**config.mk**
```make
export PLATFORM = ihp-sg13g2
export DESIGN_NAME = eth_tx_framer
export DESIGN_NICKNAME = d
export VERILOG_FILES = /design/src/rtl/eth_tx_framer.sv
export SDC_FILE = /design/constraint.sdc
export NUM_CORES = 1
export LEC_CHECK = 0
export BUFFER_PORTS_ARGS = -buffer_cell sg13g2_buf_2
export CELL_PAD_IN_SITES_DETAIL_PLACEMENT = 1
export CELL_PAD_IN_SITES_GLOBAL_PLACEMENT = 2
export CORE_MARGIN = 22
export CORE_UTILIZATION = 34
export DETAILED_ROUTE_END_ITERATION = 10
export PLACE_DENSITY_LB_ADDON = 0.05
export SYNTH_ARGS = -nofsm -noshare
export SYNTH_HDL_FRONTEND = slang
export SYNTH_SLANG_ARGS = --single-unit
```
**constraint.sdc**
```tcl
create_clock -name clk -period 1.3 [get_ports clk]
set_clock_uncertainty 0.2 [all_clocks]
set_input_delay 0 -clock clk [delete_from_list [all_inputs] [get_ports clk]]
set_output_delay 0 -clock clk [all_outputs]
set_load 0.005 [all_outputs]
```
**src/rtl/eth_tx_framer.sv**
```systemverilog
// eth_tx_framer: GMII transmit MAC framer feeding gmii_to_rgmii.
// Builds preamble, SFD, payload, zero pad and FCS, then holds the inter-frame gap.
// Define ETH_TX_FCS_EN to build the CRC-32 generator and append the FCS; without it
// frames end after the last payload/pad byte (host supplies its own FCS).
`timescale 1ns/1ps
module eth_tx_framer #(
    parameter int unsigned IFG_CYCLES = 12,
    parameter int unsigned MIN_FRAME  = 60
) (
    input  logic       clk,
    input  logic       rst,
    input  logic [7:0] in_data,
    input  logic       in_valid,
    input  logic       in_last,
    output logic       in_ready,
    output logic [7:0] gmii_txd,
    output logic       gmii_tx_en,
    output logic       gmii_tx_er,
    output logic       busy
);

    typedef enum logic [2:0] {
        ST_IDLE,
        ST_PRE,
        ST_SFD,
        ST_DATA,
        ST_PAD,
        ST_FCS,
        ST_IFG
    } state_t;

    localparam logic [10:0] BYTE_MAX = 11'd2047;
    localparam logic [10:0] MIN_LEN  = 11'(MIN_FRAME);
    // Outputs lag state by one cycle, so the IDLE cycle that samples in_valid
    // supplies the last idle gap cycle; the IFG state itself is one cycle shorter.
    localparam logic [7:0]  IFG_LAST  = (IFG_CYCLES > 2) ? 8'(IFG_CYCLES - 2) : 8'd0;
    localparam state_t      GAP_STATE = (IFG_CYCLES > 1) ? ST_IFG : ST_IDLE;
`ifdef ETH_TX_FCS_EN
    localparam state_t      TAIL_STATE = ST_FCS;
`else
    localparam state_t      TAIL_STATE = GAP_STATE;
`endif

    state_t      state_q, state_d;
    logic [7:0]  cnt_q, cnt_d;
    logic [10:0] byte_cnt_q, byte_cnt_d;
    logic [10:0] byte_inc;
    logic [7:0]  txd_d;
    logic        tx_en_d;
    logic        tx_er_d;

`ifdef ETH_TX_FCS_EN
    logic [31:0] crc_q, crc_d;

    // IEEE 802.3 CRC-32, reflected form, one byte per call
    function automatic logic [31:0] crc_next(input logic [31:0] c, input logic [7:0] d);
        logic [31:0] r;
        r = c ^ {24'd0, d};
        for (int unsigned i = 0; i < 8; i++) begin
            r = r[0] ? ((r >> 1) ^ 32'hEDB8_8320) : (r >> 1);
        end
        return r;
    endfunction
`endif

    assign byte_inc = (byte_cnt_q == BYTE_MAX) ? byte_cnt_q : byte_cnt_q + 11'd1;

    // Next-state, counter, CRC and next-output decode
    always_comb begin
        state_d    = state_q;
        cnt_d      = cnt_q;
        byte_cnt_d = byte_cnt_q;
        txd_d      = '0;
        tx_en_d    = 1'b0;
        tx_er_d    = 1'b0;
`ifdef ETH_TX_FCS_EN
        crc_d      = crc_q;
`endif
        case (state_q)
            ST_IDLE: begin
                cnt_d      = '0;
                byte_cnt_d = '0;
`ifdef ETH_TX_FCS_EN
                crc_d      = '1;
`endif
                if (in_valid) begin
                    state_d = ST_PRE;
                end
            end
            ST_PRE: begin
                tx_en_d = 1'b1;
                txd_d   = 8'h55;
                if (cnt_q == 8'd6) begin
                    cnt_d   = '0;
                    state_d = ST_SFD;
                end else begin
                    cnt_d = cnt_q + 8'd1;
                end
            end
            ST_SFD: begin
                tx_en_d = 1'b1;
                txd_d   = 8'hD5;
                state_d = ST_DATA;
            end
            ST_DATA: begin
                tx_en_d = 1'b1;
                if (in_valid) begin
                    txd_d      = in_data;
                    byte_cnt_d = byte_inc;
`ifdef ETH_TX_FCS_EN
                    crc_d      = crc_next(crc_q, in_data);
`endif
                    if (in_last) begin
                        cnt_d   = '0;
                        state_d = (byte_inc < MIN_LEN) ? ST_PAD : TAIL_STATE;
                    end
                end else begin
                    // underrun: one error cycle, then straight to the gap
                    tx_er_d = 1'b1;
                    cnt_d   = '0;
                    state_d = GAP_STATE;
                end
            end
            ST_PAD: begin
                tx_en_d    = 1'b1;
                byte_cnt_d = byte_inc;
`ifdef ETH_TX_FCS_EN
                crc_d      = crc_next(crc_q, 8'h00);
`endif
                if (byte_inc >= MIN_LEN) begin
                    cnt_d   = '0;
                    state_d = TAIL_STATE;
                end
            end
`ifdef ETH_TX_FCS_EN
            ST_FCS: begin
                tx_en_d = 1'b1;
                case (cnt_q[1:0])
                    2'd0:    txd_d = ~crc_q[7:0];
                    2'd1:    txd_d = ~crc_q[15:8];
                    2'd2:    txd_d = ~crc_q[23:16];
                    default: txd_d = ~crc_q[31:24];
                endcase
                if (cnt_q[1:0] == 2'd3) begin
                    cnt_d   = '0;
                    state_d = GAP_STATE;
                end else begin
                    cnt_d = cnt_q + 8'd1;
                end
            end
`endif
            ST_IFG: begin
                if (cnt_q == IFG_LAST) begin
                    cnt_d   = '0;
                    state_d = ST_IDLE;
                end else begin
                    cnt_d = cnt_q + 8'd1;
                end
            end
            default: begin
                state_d = ST_IDLE;
            end
        endcase
    end

    // State, counters and registered GMII/handshake outputs
    always_ff @(posedge clk or negedge rst) begin
        if (!rst) begin
            state_q    <= ST_IDLE;
            cnt_q      <= '0;
            byte_cnt_q <= '0;
            gmii_txd   <= '0;
            gmii_tx_en <= 1'b0;
            gmii_tx_er <= 1'b0;
            in_ready   <= 1'b0;
            busy       <= 1'b0;
`ifdef ETH_TX_FCS_EN
            crc_q      <= '1;
`endif
        end else begin
            state_q    <= state_d;
            cnt_q      <= cnt_d;
            byte_cnt_q <= byte_cnt_d;
            gmii_txd   <= txd_d;
            gmii_tx_en <= tx_en_d;
            gmii_tx_er <= tx_er_d;
            in_ready   <= (state_d == ST_DATA);
            busy       <= (state_d != ST_IDLE);
`ifdef ETH_TX_FCS_EN
            crc_q      <= crc_d;
`endif
        end
    end

endmodule

```
**ihp-sg13g2_excerpts/config.mk**
```make
# Excerpt of ihp-sg13g2/config.mk
# A value set with ?= is a default, which the design's own settings replace.
export DONT_USE_CELLS += \
sg13g2_lgcp_1 \
sg13g2_sighold \
sg13g2_slgcp_1 \
sg13g2_dfrbp_2
export MIN_ROUTING_LAYER    ?= Metal2
export MAX_ROUTING_LAYER    ?= Metal5
```
**ihp-sg13g2_excerpts/tech.lef**
```lef
# Excerpt of ihp-sg13g2/lef/sg13g2_tech.lef
LAYER Metal2
  TYPE ROUTING ;
  DIRECTION VERTICAL ;
  PITCH 0.48 ;
  WIDTH 0.20 ;
END Metal2
LAYER Metal3
  TYPE ROUTING ;
  DIRECTION HORIZONTAL ;
  PITCH 0.42 ;
  WIDTH 0.20 ;
END Metal3
LAYER Metal4
  TYPE ROUTING ;
  DIRECTION VERTICAL ;
  PITCH 0.48 ;
  WIDTH 0.20 ;
END Metal4
LAYER Metal5
  TYPE ROUTING ;
  DIRECTION HORIZONTAL ;
  PITCH 0.42 ;
  WIDTH 0.20 ;
END Metal5
# Excerpt of ihp-sg13g2/lef/sg13g2_stdcell.lef
SITE CoreSite
  CLASS CORE ;
  SIZE 0.48 BY 3.78 ;
END CoreSite
```
**ihp-sg13g2_excerpts/setRC.tcl**
```tcl
# Excerpt of ihp-sg13g2/setRC.tcl
# kohm/um and pF/um, for estimates until the routed wires are extracted.
set_layer_rc -layer Metal2 -resistance 2.53519E-03 -capacitance 1.69121E-04
set_layer_rc -layer Metal3 -resistance 1.54329E-03 -capacitance 1.82832E-04
set_layer_rc -layer Metal4 -resistance 6.31424E-04 -capacitance 1.66454E-04
set_layer_rc -layer Metal5 -resistance 6.84051E-04 -capacitance 8.57431E-05
set_wire_rc -signal -resistance 2.07259E-03 -capacitance 1.73072E-04
set_wire_rc -clock -resistance 2.48603E-03 -capacitance 1.44812E-04
```
**ihp-sg13g2_excerpts/cells.lib**
```liberty
/* An excerpt, not the whole library; the values are those that the flow read. It holds, for a
   selection of cell families, the type with the most total area after synthesis. It also covers
   part of the worst setup path after synthesis. Delay tables are given for some arcs of that path,
   cut to the rows and columns near its slews and loads. Where several tables fit an arc's edges,
   the slowest sets its delay; tables that set no delay on this path are left out. Everything else
   is left out. */
/* ihp-sg13g2/lib/sg13g2_stdcell_typ_1p20V_25C.lib */
library (sg13g2_stdcell_typ_1p20V_25C) {
  delay_model : table_lookup;
  capacitive_load_unit (1,pf);
  leakage_power_unit : "1pW";
  time_unit : "1ns";
  voltage_unit : "1V";
  nom_temperature : 25;
  nom_voltage : 1.2;
  operating_conditions (sg13g2_stdcell_typ_1p20V_25C) {
    process : 1;
    temperature : 25;
    voltage : 1.2;
  }
  lu_table_template (TIMING_DELAY_7x7ds1) {
    variable_1 : input_net_transition;
    variable_2 : total_output_net_capacitance;
  }
  cell (sg13g2_a21o_1) {
    area : 12.7008;
    pin (X) {
      direction : "output";
      function : "((A1*A2)+B1)";
      timing () {
        related_pin : "B1";
        timing_sense : positive_unate;
        timing_type : combinational;
        when : "(A1 * !A2)";
        cell_fall (TIMING_DELAY_7x7ds1) {
          index_1 ("0.0186, 0.0966");
          index_2 ("0.001, 0.0234");
          values ( \
            "0.0901402, 0.154753", \
            "0.12255, 0.187535" \
          );
        }
      }
    }
    pin (A1) {
      direction : "input";
      capacitance : 0.00271758;
      rise_capacitance : 0.00270998;
      fall_capacitance : 0.00272519;
    }
    pin (A2) {
      direction : "input";
      capacitance : 0.00280734;
      rise_capacitance : 0.00285139;
      fall_capacitance : 0.00276328;
    }
    pin (B1) {
      direction : "input";
      capacitance : 0.00263163;
      rise_capacitance : 0.00269596;
      fall_capacitance : 0.00256731;
    }
  }
  cell (sg13g2_a21oi_1) {
    area : 9.072;
    cell_leakage_power : 114.477;
    pin (Y) {
      direction : "output";
      function : "!((A1*A2)+B1)";
    }
    pin (A1) {
      direction : "input";
      capacitance : 0.00301392;
      rise_capacitance : 0.00298592;
      fall_capacitance : 0.00304192;
    }
    pin (A2) {
      direction : "input";
      capacitance : 0.00304949;
      rise_capacitance : 0.00309582;
      fall_capacitance : 0.00300316;
    }
    pin (B1) {
      direction : "input";
      capacitance : 0.00287829;
      rise_capacitance : 0.0029488;
      fall_capacitance : 0.00280779;
    }
  }
  cell (sg13g2_and2_1) {
    area : 9.072;
    cell_leakage_power : 137.61;
    pin (X) {
      direction : "output";
      function : "(A*B)";
    }
    pin (A) {
      direction : "input";
      capacitance : 0.00254256;
      rise_capacitance : 0.00254437;
      fall_capacitance : 0.00254074;
    }
    pin (B) {
      direction : "input";
      capacitance : 0.00253612;
      rise_capacitance : 0.0025895;
      fall_capacitance : 0.00248274;
    }
  }
  cell (sg13g2_dfrbpq_1) {
    area : 48.9888;
    cell_leakage_power : 510.516;
    pin (Q) {
      direction : "output";
      function : "IQ";
      timing () {
        related_pin : "CLK";
        timing_sense : non_unate;
        timing_type : rising_edge;
        cell_fall (TIMING_DELAY_7x7ds1) {
          index_1 ("0.0186, 0.0966, 0.174");
          index_2 ("0.001, 0.0234, 0.039");
          values ( \
            "0.154285, 0.209118, 0.243731", \
            "0.191894, 0.246853, 0.281603", \
            "0.217177, 0.272107, 0.306819" \
          );
        }
      }
    }
    pin (CLK) {
      direction : "input";
      capacitance : 0.00276968;
      rise_capacitance : 0.00296935;
      fall_capacitance : 0.00253673;
    }
    pin (D) {
      direction : "input";
      capacitance : 0.00141962;
      rise_capacitance : 0.00140953;
      fall_capacitance : 0.00142972;
    }
    pin (RESET_B) {
      direction : "input";
      capacitance : 0.00508666;
      rise_capacitance : 0.00509659;
      fall_capacitance : 0.00507838;
    }
    ff (IQ,IQN) {
      clear : "RESET_B'";
      clocked_on : "CLK";
      next_state : "D";
    }
  }
  cell (sg13g2_o21ai_1) {
    area : 9.072;
    pin (Y) {
      direction : "output";
      function : "!((A1+A2)*B1)";
      timing () {
        related_pin : "A2";
        timing_sense : negative_unate;
        timing_type : combinational;
        cell_rise (TIMING_DELAY_7x7ds1) {
          index_1 ("0.0186, 0.0966");
          index_2 ("0.001, 0.0234");
          values ( \
            "0.0584838, 0.216364", \
            "0.0878974, 0.251992" \
          );
        }
      }
    }
    pin (A1) {
      direction : "input";
      capacitance : 0.00337155;
      rise_capacitance : 0.00346418;
      fall_capacitance : 0.00327892;
    }
    pin (A2) {
      direction : "input";
      capacitance : 0.0033406;
      rise_capacitance : 0.00352754;
      fall_capacitance : 0.00315366;
    }
    pin (B1) {
      direction : "input";
      capacitance : 0.00320963;
      rise_capacitance : 0.00329962;
      fall_capacitance : 0.00311964;
    }
  }
  cell (sg13g2_or3_1) {
    area : 12.7008;
    pin (X) {
      direction : "output";
      function : "(A+B+C)";
      timing () {
        related_pin : "B";
        timing_sense : positive_unate;
        timing_type : combinational;
        cell_fall (TIMING_DELAY_7x7ds1) {
          index_1 ("0.0186, 0.0966");
          index_2 ("0.001, 0.0234, 0.039");
          values ( \
            "0.128107, 0.203094, 0.240933", \
            "0.156272, 0.231527, 0.269774" \
          );
        }
      }
    }
    pin (A) {
      direction : "input";
      capacitance : 0.00259423;
      rise_capacitance : 0.00260481;
      fall_capacitance : 0.00258366;
    }
    pin (B) {
      direction : "input";
      capacitance : 0.00252763;
      rise_capacitance : 0.00256438;
      fall_capacitance : 0.00249088;
    }
    pin (C) {
      direction : "input";
      capacitance : 0.00240308;
      rise_capacitance : 0.00249939;
      fall_capacitance : 0.00230678;
    }
  }
}
```
## Cells and area after synthesis, for the excerpt's cell types

Cells by type:

| library cell | number | area (um^2) |
|---|---|---|
| dfrbpq_1 | 34 | 1665.6 |
| a21oi_1 | 22 | 199.6 |
| and2_1 | 14 | 127.0 |
| o21ai_1 | 9 | 81.6 |
| a21o_1 | 6 | 76.2 |
| or3_1 | 1 | 12.7 |
| other types (23) | 108 | 1006.8 |
| total | 194 | 3169.5 |

## Slew, load and delay along the worst setup path after synthesis

Ideal clock, no wire load.

- Path kind: reg2reg
- Launch clock arrival: 0.0000 ns

Arc by arc:

| library cell | arc | edges | input transition (ns) | load capacitance (pF) | cell delay (ns) |
|---|---|---|---|---|---|
| dfrbpq_1 | CLK->Q | rise->fall | 0.0000 | 0.0213 | 0.1950 |
| or4_1 | A->X | fall->fall | 0.0727 | 0.0085 | 0.2335 |
| or3_1 | B->X | fall->fall | 0.0596 | 0.0063 | 0.1607 |
| o21ai_1 | A2->Y | fall->rise | 0.0444 | 0.0150 | 0.1678 |
| a22oi_1 | A1->Y | rise->fall | 0.1825 | 0.0026 | 0.1067 |
| a21o_1 | B1->X | fall->fall | 0.0704 | 0.0014 | 0.1129 |

- Arrival: 0.9767 ns
- Data required time: 0.9809 ns
- Path slack: 0.0042 ns

==> metrics.md <==
| Metric | Value |
|---|---|
| Net count, final | `between 200 and 300` |
| Cell area after synthesis | `about 3200 sq um` |
| IO Pins | `24` |
| DRT iter0 DRCs | `85` |
| Vias in the first global route | `1779` |
| Status | `finished, violations left` |
| Initial antenna violation count | `0` |
| Register bit total from synthesis | `34` |
| Synthesized net count | `206` |
| Sequential element share of the synthesized area | `52.55%` |
| # port buffers | `23` |
| Avg WL per Cell | `24.85 um` |
| Kind of critical path | `register to register` |
| Gr usage total | `under 10%` |
| DRT Wirelength | `between 7 and 8 mm` |
| Core Footprint | `9072 sq um` |
| Leakage | `a little under 300 nW` |
| TritonCTS buffer count | `9` |
| Max-fanout violation count | `0` |
| Grt total ovfl | `0` |
| Commonest cells after routing, fill and taps aside | `38 x buf_1, 30 x buf_2, 29 x dfrbpq_1` |
| Routed vias/inst | `5.934` |
| Sw power | `0.9147 mW` |
| Mapped Avg Cell Area | `between 15 and 20 sq um` |
| Critical Path RT | `1.22 ns` |
| Hpwl dp | `a little over 5 mm` |
| Fill count | `between 600 and 700` |
| Final setup viols | `2` |
| Internal | `2.511 mW` |
| Clk Latency, worst-skew pair | `0.23 ns` |
| Max IR drop VDD | `0.005880 V` |
| Chip height | `140.6 um` |
| # Max-Cap Violations | `0` |
| Tapcells | `0` |
| Clk sinks | `34` |
| CTS tree | `built` |
| R2R Setup Slk | `-0.009 ns` |
| RSZ-0062 raised after global routing | `true` |
| Power per cell area | `821.4 nW/um^2` |
| Sw Ratio | `26.70%` |
| Synth warn | `1` |
| Setup ws final | `-0.009088 ns` |
| Layout cell share with drive strength beyond 1 | `approximately a fifth` |
| CP startpoint kind | `register` |
| Commonest non-fill, non-tap cell in the layout | `buf_1` |
| Slew HR | `90.54%` |
| Seq pwr share | `54.2%` |
| Final period util | `100.7%` |
| Multi-input gate area | `about 1400 sq um` |
| Root cell of the clock tree | `buf_4` |
| Mapped Cells | `194` |
| Combinational share of power | `around 30%` |
| Rows | `25` |
| Slew @ Worst Pin | `0.2373 ns` |
| Violated checks | `setup timing` |
| DRC | `0` |
| Register area | `1675 sq um` |
| HP Class | `register to register` |
| Antenna Nets Post-Route | `0` |
| Hold slack | `0.09589 ns` |
| Max-slew violations | `0` |
| Clock power frac | `15.9%` |
| Worst-path clk slew | `0.04 ns` |
| Fmax | `0.7639 GHz` |
| Total power | `approximately 3.4 mW` |
| Area growth, synth to finish | `31.60%` |
| Number of library cell types mapped by synthesis | `29` |
| Tmin final | `around 1.3 ns` |
| Gp weighted congestion | `0.5042` |
| Final Hold Viols | `0` |
| Crit path max fanout | `3` |
| DIE AREA | `19760 sq um` |
| CP arrival | `~1.2 ns` |
| First-pass GRT wire length | `11.12 mm` |
| Chip width | `140.6 um` |
| Vias | `1715` |
| Initial Utilization | `34.94%` |
| Initial DRT Pass Iterations | `4` |
| CP Capture Type | `register` |
| Clock buffer depth | `2` |
| H-tree depth | `3` |
| Largest net degree at the start of global routing | `9` |
| # diodes | `0` |
-- timing repair --
action / CTS / global route
hold buffers: 16 / 0
resized for setup: 2 / 16
setup buffers: 3 / 4
setup endpoints to repair: 5 / 18
endpoints found under the hold margin: 23 / 0
gates cloned: 0 / 0
pin swaps: 4 / 11
-- kinds of logic after synthesis --
| logic type | Yosys count | share of synthesized area [%] |
|---|---|---|
| and+or+nand+nor | 92 | 26.73 |
| muxes | 1 | 0.5725 |
| xor gates and xnor gates | 2 | 0.9159 |
| AOI/OAI and AO/OA | 47 | 15.16 |
| buffers and inverters | 18 | 4.064 |
| DFF | 34 | 52.55 |
-- Yosys cell counts (all sizes together) --
cell	count	area (sq um)
dfrbpq	34	1666
a21oi	22	199.6
nand2	16	116.1
and2	14	127.0
inv	12	65.32
nand2b	12	108.9
nor2	11	79.83
nand3	10	90.72
o21ai	9	81.65
nor3	8	79.83
a21o	6	76.20
a22oi	6	65.09
buf	6	63.50
and3	5	63.50
a221oi	4	58.06
or2	4	36.29
nand4	3	32.66
and4	2	30.84
nand3b	2	25.40
nor2b	2	18.14
xnor2	2	29.03
mux2	1	18.14
nor4	1	10.89
or3	1	12.70
or4	1	14.52
-- flip-flops by register name, indices dropped and copies added, names as in the netlist --
name	flops
byte_cnt_q	11
cnt_q	8
gmii_txd	8
state_q	3
busy	1
gmii_tx_en	1
gmii_tx_er	1
in_ready	1
-- power by group through the flow --
stage,sequential (mW),combinational [mW],clock [mW]
2_1_floorplan,1.86,0.524,0
3_3_place_gp,1.85,0.873,0
3_5_place_dp,1.86,0.898,0
4_1_cts,1.85,0.985,0.561
5_1_grt,1.88,1.12,0.601
6_report,1.86,1.02,0.544
-- stage by stage --
step / instances / area, sq um / setup slack [ns] / setup TNS, ns / util, %
floorplan: 194 / 3170 / 0.004247 / 0 / -
global placement: 251 / 3627 / 0.01795 / 0 / 39.98
detailed placement: 251 / 3627 / -0.01586 / -0.03576 / 39.98
CTS: 285 / 4093 / 0.001636 / 0 / 45.12
global route: 289 / 4171 / -0.06806 / -0.2712 / 45.98
finish: 289 / 4171 / -0.009088 / -0.01060 / 45.98
-- final timing paths --
check / from / end / cells past startpoint
setup / recovery: cnt_q[5]$_DFFE_PN0P_ / cnt_q[3]$_DFFE_PN0P_ / 6
hold / removal: byte_cnt_q[5]$_DFFE_PN0P_ / byte_cnt_q[5]$_DFFE_PN0P_ / 2
setup reg to reg: cnt_q[5]$_DFFE_PN0P_ / cnt_q[3]$_DFFE_PN0P_ / 6
hold reg to reg: byte_cnt_q[5]$_DFFE_PN0P_ / byte_cnt_q[5]$_DFFE_PN0P_ / 2
max in group asynchronous: rst / cnt_q[3]$_DFFE_PN0P_ / 3
min in group asynchronous: rst / byte_cnt_q[3]$_DFFE_PN0P_ / 2
-- routing by layer --
metal / vias up / wire (um) / GRT usage [%]
Metal3: 30 / 3058 / 7.912
Metal5: - / 0 / 0
Metal4: 0 / 119 / 0
Metal1: 891 / - / -
Metal2: 794 / 4002 / 13.30
-- worst max-delay path, cell delays in order (launching register included) --
cell and delay, ns:
dfrbpq_1 0.18, or4_1 0.22, buf_4 0.09, nor4_2 0.15, or2_1 0.15, a22oi_1 0.09, a21o_1 0.12
-- layout make-up --
| class | instances | area share, % |
|---|---|---|
| Sequential cell | 34 | 40.15 |
| Multi-Input combinational cell | 142 | 34.06 |
| Inverter | 12 | 1.566 |
| Clock inverter | 6 | 0.7829 |
| Clock buffer | 9 | 3.132 |
| Timing Repair Buffer | 86 | 20.31 |
No activity file was read; power rests on OpenSTA's default activity.
